`config.mk`:
```
export PLATFORM = ihp-sg13g2
export DESIGN_NAME = axi4s_packet_arbiter
export DESIGN_NICKNAME = d
export VERILOG_FILES = /design/src/rtl/axi4s_pkg.sv /design/src/rtl/rr_pick.sv /design/src/rtl/axi4s_packet_arbiter.sv
export SDC_FILE = /design/constraint.sdc
export NUM_CORES = 1
export LEC_CHECK = 0
export BUFFER_PORTS_ARGS = -buffer_cell sg13g2_buf_2
export CORE_AREA = 20 20 83 86
export CTS_CLUSTER_SIZE = 7
export DETAILED_ROUTE_END_ITERATION = 10
export DIE_AREA = 0 0 103 106
export MAX_ROUTING_LAYER = Metal4
export PLACE_DENSITY_LB_ADDON = 0.12
export SETUP_SLACK_MARGIN = 0.05
export SLEW_MARGIN = 0
export SYNTH_ARGS = -nofsm -noshare
export SYNTH_HDL_FRONTEND = slang
export SYNTH_SLANG_ARGS = --single-unit
```
`constraint.sdc`:
```
create_clock -name aclk -period 1.6 [get_ports aclk]
set_input_delay 0.32 -clock aclk [delete_from_list [all_inputs] [get_ports aclk]]
set_output_delay 0.32 -clock aclk [all_outputs]
set_load 0.05 [all_outputs]
```
`src/rtl/axi4s_pkg.sv`:
```
// rtl/axi4s_pkg.sv - shared stream ids and arbiter state type
//
// Purpose: constants and types shared by the stream arbiters of the UART
//          transmit path.
// Ports:   none (package).
package axi4s_pkg;

  // Packet tid values used by the memory-mapped bridge response stream.
  localparam logic [2:0] ID_B  = 3'd0;
  localparam logic [2:0] ID_AW = 3'd1;
  localparam logic [2:0] ID_AR = 3'd2;
  localparam logic [2:0] ID_R  = 3'd3;
  localparam logic [2:0] ID_W  = 3'd4;

  typedef enum logic {
    IDLE   = 1'b0,
    LOCKED = 1'b1
  } arb_state_t;

endpackage

```
`src/rtl/rr_pick.sv`:
```
// rtl/rr_pick.sv - combinational round-robin picker
//
// Purpose: finds the first set request bit, searching upward from the slot
//          after last_i and wrapping around.
// Ports:
//   req_i   [N-1:0]      request vector, bit i belongs to requester i
//   last_i  [IDX_W-1:0]  index granted most recently
//   idx_o   [IDX_W-1:0]  chosen index (0 when nothing is requesting)
//   found_o              at least one request bit was set
module rr_pick #(
  parameter int N     = 2,
  parameter int IDX_W = (N > 1) ? $clog2(N) : 1
) (
  input  logic [N-1:0]     req_i,
  input  logic [IDX_W-1:0] last_i,
  output logic [IDX_W-1:0] idx_o,
  output logic             found_o
);

  logic [IDX_W-1:0] cand;

  // k runs 1..N so that last_i itself is the final candidate examined:
  // the previous winner only gets the link again when nobody else asks.
  always_comb begin
    idx_o   = '0;
    found_o = 1'b0;
    cand    = '0;
    for (int k = 1; k <= N; k++) begin
      cand = IDX_W'((int'(last_i) + k) % N);
      if (!found_o && req_i[cand]) begin
        found_o = 1'b1;
        idx_o   = cand;
      end
    end
  end

endmodule

```
`src/rtl/axi4s_packet_arbiter.sv`:
```
// rtl/axi4s_packet_arbiter.sv - packet-atomic round-robin stream merger
//
// Purpose: merges N_SRC packet streams onto one registered output stream;
//          a granted source keeps the output until its tlast beat is taken.
// Ports:
//   aclk, areset            clock, synchronous active-high reset
//   s_tvalid/s_tready/s_tlast [N_SRC]  per-source handshake and last
//   s_tdata [N_SRC*DATA_W]  source i at [i*DATA_W +: DATA_W]
//   s_tid   [N_SRC*ID_W]    source i at [i*ID_W +: ID_W]
//   m_tvalid/m_tready/m_tlast/m_tdata/m_tid  merged output stream
//   grant_valid, grant_idx  lock status and index of the locked source
module axi4s_packet_arbiter #(
  parameter  int N_SRC  = 2,
  parameter  int DATA_W = 8,
  parameter  int ID_W   = 3,
  localparam int IDX_W  = (N_SRC > 1) ? $clog2(N_SRC) : 1
) (
  input  logic                     aclk,
  input  logic                     areset,
  input  logic [N_SRC-1:0]         s_tvalid,
  output logic [N_SRC-1:0]         s_tready,
  input  logic [N_SRC-1:0]         s_tlast,
  input  logic [N_SRC*DATA_W-1:0]  s_tdata,
  input  logic [N_SRC*ID_W-1:0]    s_tid,
  output logic                     m_tvalid,
  input  logic                     m_tready,
  output logic                     m_tlast,
  output logic [DATA_W-1:0]        m_tdata,
  output logic [ID_W-1:0]          m_tid,
  output logic                     grant_valid,
  output logic [IDX_W-1:0]         grant_idx
);

  import axi4s_pkg::arb_state_t;
  import axi4s_pkg::IDLE;
  import axi4s_pkg::LOCKED;

  arb_state_t          state_q, state_d;
  logic [IDX_W-1:0]    grant_idx_q, grant_idx_d;
  logic [IDX_W-1:0]    last_grant_q, last_grant_d;
  logic                m_tvalid_q, m_tvalid_d;
  logic                m_tlast_q, m_tlast_d;
  logic [DATA_W-1:0]   m_tdata_q, m_tdata_d;
  logic [ID_W-1:0]     m_tid_q, m_tid_d;

  logic [IDX_W-1:0]    pick_idx;
  logic                pick_found;
  logic                out_free;
  logic                load;

  logic [DATA_W-1:0]   src_data [N_SRC];
  logic [ID_W-1:0]     src_id   [N_SRC];

  for (genvar g = 0; g < N_SRC; g++) begin : g_unpack
    assign src_data[g] = s_tdata[g*DATA_W +: DATA_W];
    assign src_id[g]   = s_tid[g*ID_W +: ID_W];
  end

  rr_pick #(
    .N     (N_SRC),
    .IDX_W (IDX_W)
  ) u_rr_pick (
    .req_i   (s_tvalid),
    .last_i  (last_grant_q),
    .idx_o   (pick_idx),
    .found_o (pick_found)
  );

  // The output register can take a new beat when empty or draining now,
  // which gives full throughput inside a packet.
  assign out_free = !m_tvalid_q || m_tready;
  assign load     = (state_q == LOCKED) && s_tvalid[grant_idx_q] && out_free;

  // State register
  always_ff @(posedge aclk) begin
    if (areset) begin
      state_q <= IDLE;
    end else begin
      state_q <= state_d;
    end
  end

  // Next-state logic. Leaving LOCKED does not wait for the tlast beat to
  // drain: the next source cannot load until the output register is free.
  always_comb begin
    state_d = state_q;
    case (state_q)
      IDLE:    if (pick_found)              state_d = LOCKED;
      LOCKED:  if (load && s_tlast[grant_idx_q]) state_d = IDLE;
      default:                              state_d = IDLE;
    endcase
  end

  // Output logic
  always_comb begin
    s_tready    = '0;
    grant_valid = 1'b0;
    if (state_q == LOCKED) begin
      s_tready[grant_idx_q] = out_free;
      grant_valid           = 1'b1;
    end
  end

  // Grant bookkeeping and output register next state
  always_comb begin
    grant_idx_d  = grant_idx_q;
    last_grant_d = last_grant_q;
    m_tvalid_d   = m_tvalid_q;
    m_tlast_d    = m_tlast_q;
    m_tdata_d    = m_tdata_q;
    m_tid_d      = m_tid_q;
    if ((state_q == IDLE) && pick_found) begin
      grant_idx_d = pick_idx;
    end
    if (load) begin
      m_tvalid_d = 1'b1;
      m_tlast_d  = s_tlast[grant_idx_q];
      m_tdata_d  = src_data[grant_idx_q];
      m_tid_d    = src_id[grant_idx_q];
      if (s_tlast[grant_idx_q]) begin
        last_grant_d = grant_idx_q;
      end
    end else if (m_tready) begin
      m_tvalid_d = 1'b0;
    end
  end

  always_ff @(posedge aclk) begin
    if (areset) begin
      grant_idx_q  <= '0;
      last_grant_q <= IDX_W'(N_SRC - 1);
      m_tvalid_q   <= 1'b0;
      m_tlast_q    <= 1'b0;
      m_tdata_q    <= '0;
      m_tid_q      <= '0;
    end else begin
      grant_idx_q  <= grant_idx_d;
      last_grant_q <= last_grant_d;
      m_tvalid_q   <= m_tvalid_d;
      m_tlast_q    <= m_tlast_d;
      m_tdata_q    <= m_tdata_d;
      m_tid_q      <= m_tid_d;
    end
  end

  assign m_tvalid  = m_tvalid_q;
  assign m_tlast   = m_tlast_q;
  assign m_tdata   = m_tdata_q;
  assign m_tid     = m_tid_q;
  assign grant_idx = grant_idx_q;

endmodule

```
# Yosys cells after proc, flatten, opt, wreduce, memory -nomap -nowiden
# Cells that the tools add are included.
# totals
reg_bits,16
wordCells,55
# classes
n_addsub,2
n_lt_le_gt_ge,5
n_mux,27
n_bitwise,3
reduce_logical,11
# ops
op,count
$mux 8,3
$mux 1,18
$mux 3,3
$logic_and 1x1->1,6
$lt 1x2->1 const B,3
$add 1x1->1 const B,2
$and 2x2->2,1
$ge 2x2->1 const B,1
$logic_not 1->1,2
$mux 2,1
$not 1->2,1
$pmux 1 s2,1
$reduce_and 2->1,1
$reduce_bool 2->1,1
$demux 1 s1,1
$ge 1x1->1 const B,1
$logic_or 1x1->1,1
$not 1->1,1

# Longest topological paths before layout
# Gate-level depths: netlist (run 1).
# logic_depth
ltp_word,9
mapped_depth,5

# Modules after synthesis
# From an unflattened synthesis (run 1), not the netlist that was laid out.
# hier_totals
hier_cells,106
hier_area_um2,1756.3
# modules_own_cells
mod,n_inst,cells_per_inst,area_per_inst_um2,seq_area_each_um2
axi4s_packet_arbiter,1,103,1732.8,783.8
rr_pick,1,3,23.6,0.0

# Worst setup path after synthesis (run 1)
# Ideal clock, no wire load.
# synth_path
path_type,input to output
from,input port m_tready
to,output port s_tready[0]
t_arrival_ps,898
path_slack_ps,382
stages,3
path_buffers,0
path_cell_list,nand2b_1 -> and2_1 -> nor2b_1
# synth_via
elab_chain_cells,3
# synth_rtl
item,line,text
"start, declared",axi4s_packet_arbiter.sv:26,"input logic m_tready,"
$logic_or 1x1->1,axi4s_packet_arbiter.sv:71,assign out_free = !m_tvalid_q || m_tready;
$and 2x2->2 (no line),-,
$mux 2,axi4s_packet_arbiter.sv:98,if (state_q == LOCKED) begin
"end, declared",axi4s_packet_arbiter.sv:21,"output logic [N_SRC-1:0] s_tready,"
# Every way passes these cells.

# Worst setup path in the final report (run 1)
# Ends and elaborated chain as after synthesis.

==> flow_summary.ini, run 1 <==
[hold_path]
min_path_type = input port to flop

[clocking]
htreeDepth = 2
cts.sinks = 16
holdBufCountCts = 0
clockBufferDepth = 2
path_clk_slew_ns = 0.05
cts_setup_buffers = 0
cts_made_buffers = 5
cts_resized = 0
cts_tree = built
cts_root_buf = buf_2
clock_latency_ns = 0.18

[sta]
finalHoldViolCount = 0
slew_violations = 0
tightest_slew_ns = 0.325
rsz0062_at_grt = no
setup_viol = 0
fin_skew_ns = 0.00543
fin_crit_ns = 1.19
max_slew_margin_pct = 87.0
drv_fanout = 0
final.period_utilization_pct = 74.4
fmax_mhz = 840
tns_ns = 0

[floorplanning]
tap_cells = 0
rows = 16
pin_count = 46
die_h_um = 106
start_util_pct = 46.1
die_x_um = 103
die_area_sq_mm = 0.0109
core_area_sq_mm = 0.00377

[global_routing]
grt_usage_pct = 6.78
grt_max_degree = 9
grt_pass1_wl_um = 5620
grt_pass1_vias = 893
antenna_found_initial = 0
overflow = 0

[synthesis]
synthTopCellsByCount = dfrbpq_1 (16), nor2b_1 (14), a21oi_1 (13), mux2_1 (13)
synth_flop_cell = dfrbpq_1
syn_area_sq_mm = 0.00174
synthTopCellsByArea = dfrbpq_1 (45%), mux2_1 (14%), nor2b_1 (7.3%)
synth.distinct_cells = 23
synth_top_cell_area_share_pct = 45.0
synthCells = 105
ys_seq_area_share_pct = 45.0
synth.most_common_cell = dfrbpq_1
syn_area_per_cell_sq_um = 16.6
ys_seq_elements = 16
yosysWarnings = 1
synth_top_cell_by_area = dfrbpq_1

[placement]
port_buffers = 45
dp_hpwl_um = 3100
gp_congestion = 0.633

[power_and_ir_drop]
leakagePower_nw = 103
ir_drop_v = 0.00218
power_density_mw_per_mm2 = 396

[outcome]
status = complete, no violations

[routing]
drt-wirelength-per-cell_um = 21.3
viasPerCell = 4.78
vias = 822
ant_nets = 0
firstDrtPassIters = 4
wl_um = 3660
drt_iter0_drc = 54
drcViolationCount = 0

[finish]
n_antenna_cell = 0
layout.nets = 203
post-route-util_pct = 60.0
drive_gt1_share_pct = 29.7
syn2layout_area_growth_pct = 30.1

[flow_run]
drv_cap = 0

[critical_path]
rrSetupSlack_ns = 0.41
crit_type = input port to output pin
cp_max_fo = 5
worstPathRequired_ns = 1.28
critPathCaptureType = output pin
cp-start-kind = input port
cp_data_arrival_time_ns = 0.87
flip-flops by register name, summed over array words and instances, names as in the netlist:
signal	flops
grant_idx	1
m_tlast	1
m_tdata	8
m_tid	3
m_tvalid	1
last_grant_q	1
state_q	1
worst max-delay path, stage by stage:
cell      delay (ns)
buf_2           0.05
nand2b_1        0.11
and2_1          0.13
nor2b_1         0.10
buf_2           0.15
placed cells by master (no fill, tap or decap):
| cell | Yosys | layout |
|---|---|---|
| o21ai_1 | 1 | 1 |
| nand2_1 | 12 | 12 |
| mux2_1 | 13 | 13 |
| inv_1 | 2 | 2 |
| nor4_1 | 1 | 1 |
| and4_1 | 1 | 1 |
| nand4_1 | 1 | 1 |
| a21oi_1 | 13 | 13 |
| nand2b_1 | 12 | 12 |
| mux2_2 | 1 | 1 |
| nand3_1 | 1 | 1 |
| dfrbpq_1 | 16 | 16 |
| nor3_1 | 2 | 2 |
| buf_1 | 2 | 10 |
| nand3b_1 | 1 | 1 |
| buf_2 | 4 | 50 |
| tiehi | 1 | 16 |
| nor2b_1 | 14 | 14 |
| and2_1 | 3 | 3 |
| a22oi_1 | 1 | 1 |
| nor2_1 | 1 | 1 |
area by class of cell:
| cell class | instances | area (sq um) |
|---|---|---|
| Multi-Input combinational cell | 78 | 827 |
| Sequential cell | 16 | 784 |
| Inverter | 2 | 10.9 |
| Clock buffer | 5 | 45.4 |
| Tie cell | 16 | 116 |
| Timing Repair Buffer | 55 | 481 |
| Fill cell | 228 | 1510 |
path summary, 6_finish.rpt:
path | start | to | cells past startpoint
max | m_tready | s_tready[0] | 5
min | s_tvalid[1] | grant_idx | 3
max reg2reg | grant_idx | m_tdata[5] | 4
min reg2reg | last_grant_q | last_grant_q | 2
power by group:
| group | total, mW | switching [mW] | internal, mW |
|---|---|---|---|
| Clock | 0.143 | 0.0810 | 0.0616 |
| Sequential | 0.578 | 0.00998 | 0.568 |
| Combinational | 0.177 | 0.0971 | 0.0795 |
| Total | 0.897 | 0.188 | 0.709 |
stage by stage:
stage / hold slack (ns) / cells / setup slack [ns] / cell area (sq um) / power (mW)
detailed placement: 0.339 / 167 / 0.304 / 2220 / 0.763
finish: 0.349 / 172 / 0.409 / 2260 / 0.897
floorplan: 0.306 / 120 / 0.382 / 1850 / 0.713
global placement: 0.336 / 167 / 0.332 / 2220 / 0.760
CTS: 0.338 / 172 / 0.387 / 2260 / 0.906
global route: 0.344 / 172 / 0.332 / 2260 / 0.935
layer usage:
layer   routed length (um)  global-route usage [%]  up-vias
Metal5                   0                       -        -
Metal4                  52                       0        0
Metal3                1510                    7.27       11
Metal2                2090                    12.9      332
Metal1                   -                       -      479
cells by family (layout without fill, tap and decap cells):
kind of cell           Yosys count  count (layout)  share of synthesized area, %
AOI/OAI and AO/OA               15              15                          7.92
buffers and inverters           10              62                          6.99
DFF                             16              16                          45.0
muxes                           14              14                          14.7
other                            1              16                         0.417
and+or+nand+nor                 49              49                          24.9
(Power assumes the default switching activity.)
==> run 2: changes to the inputs <==
- clock period: 1.6 -> 1.1 ns (I/O delays scaled with it)
==> run 2 against run 1 <==
Hold slack worse by 0.093 ns. Count of clock-buffer cells in the layout up 3. Sequential share of layout area down 0.87 points. Power up 52%. Largest cell class unchanged.
==> flow_summary.ini, run 2 (synthesis results as in run 1) <==
[critical_path]
critPathCaptureType = output pin
timing.rr.start = m_tvalid
crit_type = flop to output pin
cp-start-kind = flop
cp_max_fo = 3
r2r_end = m_tid[2]
cp_data_arrival_time_ns = 0.77
worstPathRequired_ns = 0.88
rrSetupSlack_ns = 0.13
r2r_cells = 5

[global_routing]
grt_usage_pct = 7.16
grt_pass1_wl_um = 5770
overflow = 0
grt_pass1_vias = 895
antenna_found_initial = 0
grt_max_degree = 9

[power_and_ir_drop]
leakagePower_nw = 103
totalPowerFinal_mw = 1.37
ir_drop_v = 0.00302
power_density_mw_per_mm2 = 586

[sta]
tns_ns = 0
fin_skew_ns = 0.0109
fin_crit_ns = 0.994
final.period_utilization_pct = 90.4
rsz0062_at_grt = no
setup_slack_ns = 0.106
finalHoldViolCount = 0
max_slew_margin_pct = 92.8
fmax_mhz = 1010
setup_viol = 0
drv_fanout = 0
slew_violations = 0
tightest_slew_ns = 0.180

[finish]
layout.nets = 205
post-route-util_pct = 61.8
n_antenna_cell = 0
drive_gt1_share_pct = 32.2
layout_commonest_cell = buf_2
largest_reg_flops = 8
multi_input_area_sq_um = 831
design_area_sq_mm = 0.00233
n_fill_cell = 205
syn2layout_area_growth_pct = 34.1
layout.cells.most_common_list = buf_2 (51), tiehi (16), dfrbpq_1 (14)
regArea_sq_um = 787

[routing]
drt-wirelength-per-cell_um = 21.6
wl_um = 3820
firstDrtPassIters = 4
drcViolationCount = 0
vias = 870
ant_nets = 0
viasPerCell = 4.92
drt_iter0_drc = 35

[floorplanning]
core_area_sq_mm = 0.00377
start_util_pct = 46.1
rows = 16
tap_cells = 0
die_h_um = 106
die_area_sq_mm = 0.0109
die_x_um = 103
pin_count = 46

[hold_path]
worstHoldStart = s_tvalid[1]
min_path_type = input port to flop
min_to = grant_idx
hold_depth = 3

[clocking]
holdBufCountCts = 0
clockBufferDepth = 2
cts_tree = built
htreeDepth = 2
cts_root_buf = buf_2
cts_made_buffers = 5
clock_latency_ns = 0.19
path_clk_slew_ns = 0.06
cts.sinks = 16

[placement]
pre_cts_ws_ns = 0.0569
gp_congestion = 0.679
placed_area_sq_mm = 0.00223
port_buffers = 45
dp_hpwl_um = 3050

[flow_run]
drv_cap = 0

[outcome]
status = complete, no violations
run 2: layout make-up:
| type | instances | share of cell area, % |
|---|---|---|
| multi-input cells | 78 | 35.6 |
| flip-flops and latches | 16 | 33.7 |
| repair buffers | 57 | 22.3 |
| tie cells | 16 | 4.98 |
| clock buffers | 8 | 2.88 |
| inverters | 2 | 0.467 |
run 2: worst max-delay path, stage by stage (launching register included):
cell and delay, ns:
dfrbpq_1 0.19, nand2b_1 0.05, and2_1 0.12, and2_1 0.11, buf_4 0.13
run 2: worst max-delay path by stage:
| stage | from | to | cells after the start |
|---|---|---|---|
| finish | m_tvalid | s_tready[1] | 4 |
| global placement | m_tready | m_tdata[1] | 5 |
| global route | m_tvalid | s_tready[1] | 4 |
| detailed placement | m_tready | m_tdata[1] | 5 |
| floorplan | m_tvalid | m_tdata[5] | 5 |
| CTS | state_q | s_tready[0] | 3 |
run 2: power breakdown:
| group | total, mW | internal [mW] | switching, mW |
|---|---|---|---|
| Clock | 0.256 | 0.120 | 0.136 |
| Sequential | 0.837 | 0.826 | 0.0109 |
| Combinational | 0.274 | 0.125 | 0.149 |
run 2: metrics by stage:
stage                     hold WS [ns]  instances
after global routing             0.238        177
final                            0.256        177
after CTS                        0.239        176
after floorplan                  0.306        120
after detailed placement         0.324        167
after global placement           0.328        167
run 2: repair_timing:
| action | CTS | global route |
|---|---|---|
| pin swaps | 0 | 0 |
| setup buffers | 1 | 1 |
| gates resized for setup | 1 | 4 |
| setup endpoints to repair | 2 | 2 |
run 2: layer usage:
layer / wire length, um / GRT usage (%) / vias up
Metal5: 0 / - / -
Metal4: 62 / 0 / 0
Metal3: 1580 / 7.27 / 13
Metal2: 2170 / 14.2 / 370
Metal1: - / - / 487
==> run 3: changes to the inputs <==
- CORE_AREA: 20 20 83 86 -> unset
- CORE_MARGIN: unset -> 20
- CORE_UTILIZATION: unset -> 45
- DIE_AREA: 0 0 103 106 -> unset
==> run 3 against run 2 <==
Routed wire length shrank 1.3%. Hold slack got worse by 0.0020 ns. Worst setup slack gained 0.018 ns. Via count grew 0.69%. Combinational power grew 1%. Die area down 4.4%. Critical path depth unchanged. Sequential power about the same. Power about the same. Utilization up 5.5 points. Sequential share of layout area decreased by 0.44 points. First-iteration DRC count decreased by 40%. Critical path type unchanged. Highest routed layer unchanged.
==> flow_summary.ini, run 3 (synthesis results as in run 1) <==
[clocking]
path_clk_slew_ns = 0.06
clock_latency_ns = 0.19
cts_tree = built
clockBufferDepth = 2
htreeDepth = 2
cts_made_buffers = 5
cts_root_buf = buf_2
cts.sinks = 16
holdBufCountCts = 0

[floorplanning]
core_area_sq_mm = 0.00351
rows = 15
pin_count = 46
die_area_sq_mm = 0.0104
start_util_pct = 49.6
die_h_um = 102
die_x_um = 102
tap_cells = 0

[flow_run]
drv_cap = 0

[power_and_ir_drop]
power_density_mw_per_mm2 = 578
leakagePower_nw = 84.8
ir_drop_v = 0.00466
totalPowerFinal_mw = 1.37

[sta]
fin_skew_ns = 0.0103
tightest_slew_ns = 0.172
fmax_mhz = 1020
finalHoldViolCount = 0
max_slew_margin_pct = 93.1
drv_fanout = 0
tns_ns = 0
setup_viol = 0
fin_crit_ns = 0.976
rsz0062_at_grt = no
slew_violations = 0
final.period_utilization_pct = 88.7

[routing]
viasPerCell = 4.84
drcViolationCount = 0
top_layer = Metal4
ant_nets = 0
wl_metal2_um = 2050
vias = 876
drt-wirelength-per-cell_um = 20.8
wl_um = 3770
drt_iter0_drc = 21
firstDrtPassIters = 4
metal4_length_um = 95
routed-wl-metal3_um = 1630

[critical_path]
cp_slowest_cell = dfrbpq_1
critPathCaptureType = output pin
cp_cell_sequence = nand2b_1 > and2_1 > and2_1 > buf_4
cpMostUsedCell = and2_1
cp_top_family = simple AND/OR/NAND/NOR gates
critical-path-max-stage-delay_ns = 0.19
worstPathRequired_ns = 0.88
cp_data_arrival_time_ns = 0.76
crit_type = flop to output pin
path_buf_inv = 1
cp-start-kind = flop
cp_max_fo = 3

[hold_path]
min_path_type = input port to flop

[finish]
syn2layout_area_growth_pct = 35.9
drive_gt1_share_pct = 32.0
n_antenna_cell = 0
layout_commonest_cell = buf_2
post-route-util_pct = 67.3
final_cells = 181
layout.nets = 209
largest_reg_flops = 8
layout.cells.most_common_list = buf_2 (52), tiehi (16), buf_1 (15), dfrbpq_1 (14)

[placement]
gp_congestion = 0.678
port_buffers = 45
dp_hpwl_um = 3130
dp_cells = 169

[global_routing]
grt_pass1_vias = 926
antenna_found_initial = 0
overflow = 0
grt_max_degree = 9
grt_usage_pct = 7.27
grt_pass1_wl_um = 5860

[outcome]
status = complete, no violations
## run 3: final cells by class
type / instances / area [sq um]
timing repair buffer: 61 / 552
multi-input combinational: 78 / 831
fill: 187 / 1150
inverter: 2 / 10.9
sequential: 16 / 787
clock buffer: 8 / 67.1
tie: 16 / 116
## run 3: what timing repair did
action	in CTS	in global routing
gates resized for setup	2	4
endpoints found under the setup margin	3	2
setup buffers	1	3
## run 3: power breakdown
part	total, mW	switching, mW	internal [mW]
Sequential	0.838	0.0114	0.826
Combinational	0.278	0.149	0.129
Clock	0.252	0.132	0.120
## run 3: final timing paths
check,from,to,slack (ns),depth (start not counted)
max,m_tvalid,s_tready[1],0.12,4
min,s_tvalid[1],grant_idx,0.25,3
max reg2reg,m_tvalid,m_tdata[5],0.18,5
min reg2reg,state_q,last_grant_q,0.33,2
## run 3: worst register-to-register path, stage by stage (launching register included)
cell	delay (ns)
dfrbpq_1	0.19
nand2b_1	0.05
buf_1	0.10
nand3_1	0.15
buf_2	0.16
mux2_1	0.15
## run 3: per-layer routing
layer   GRT usage (%)  vias up
Metal1              -      494
Metal2           13.4      367
Metal3           8.11       15
Metal4              0        0
Metal5              -        -
## run 3: metrics by stage
stage               area (sq um)  setup WS, ns  hold slack (ns)
finish                      2360         0.124            0.254
detailed placement          2240         0.115            0.335
global route                2360        0.0501            0.246
floorplan                   1850         0.107            0.306
global placement            2240         0.133            0.344
CTS                         2320        0.0658            0.250
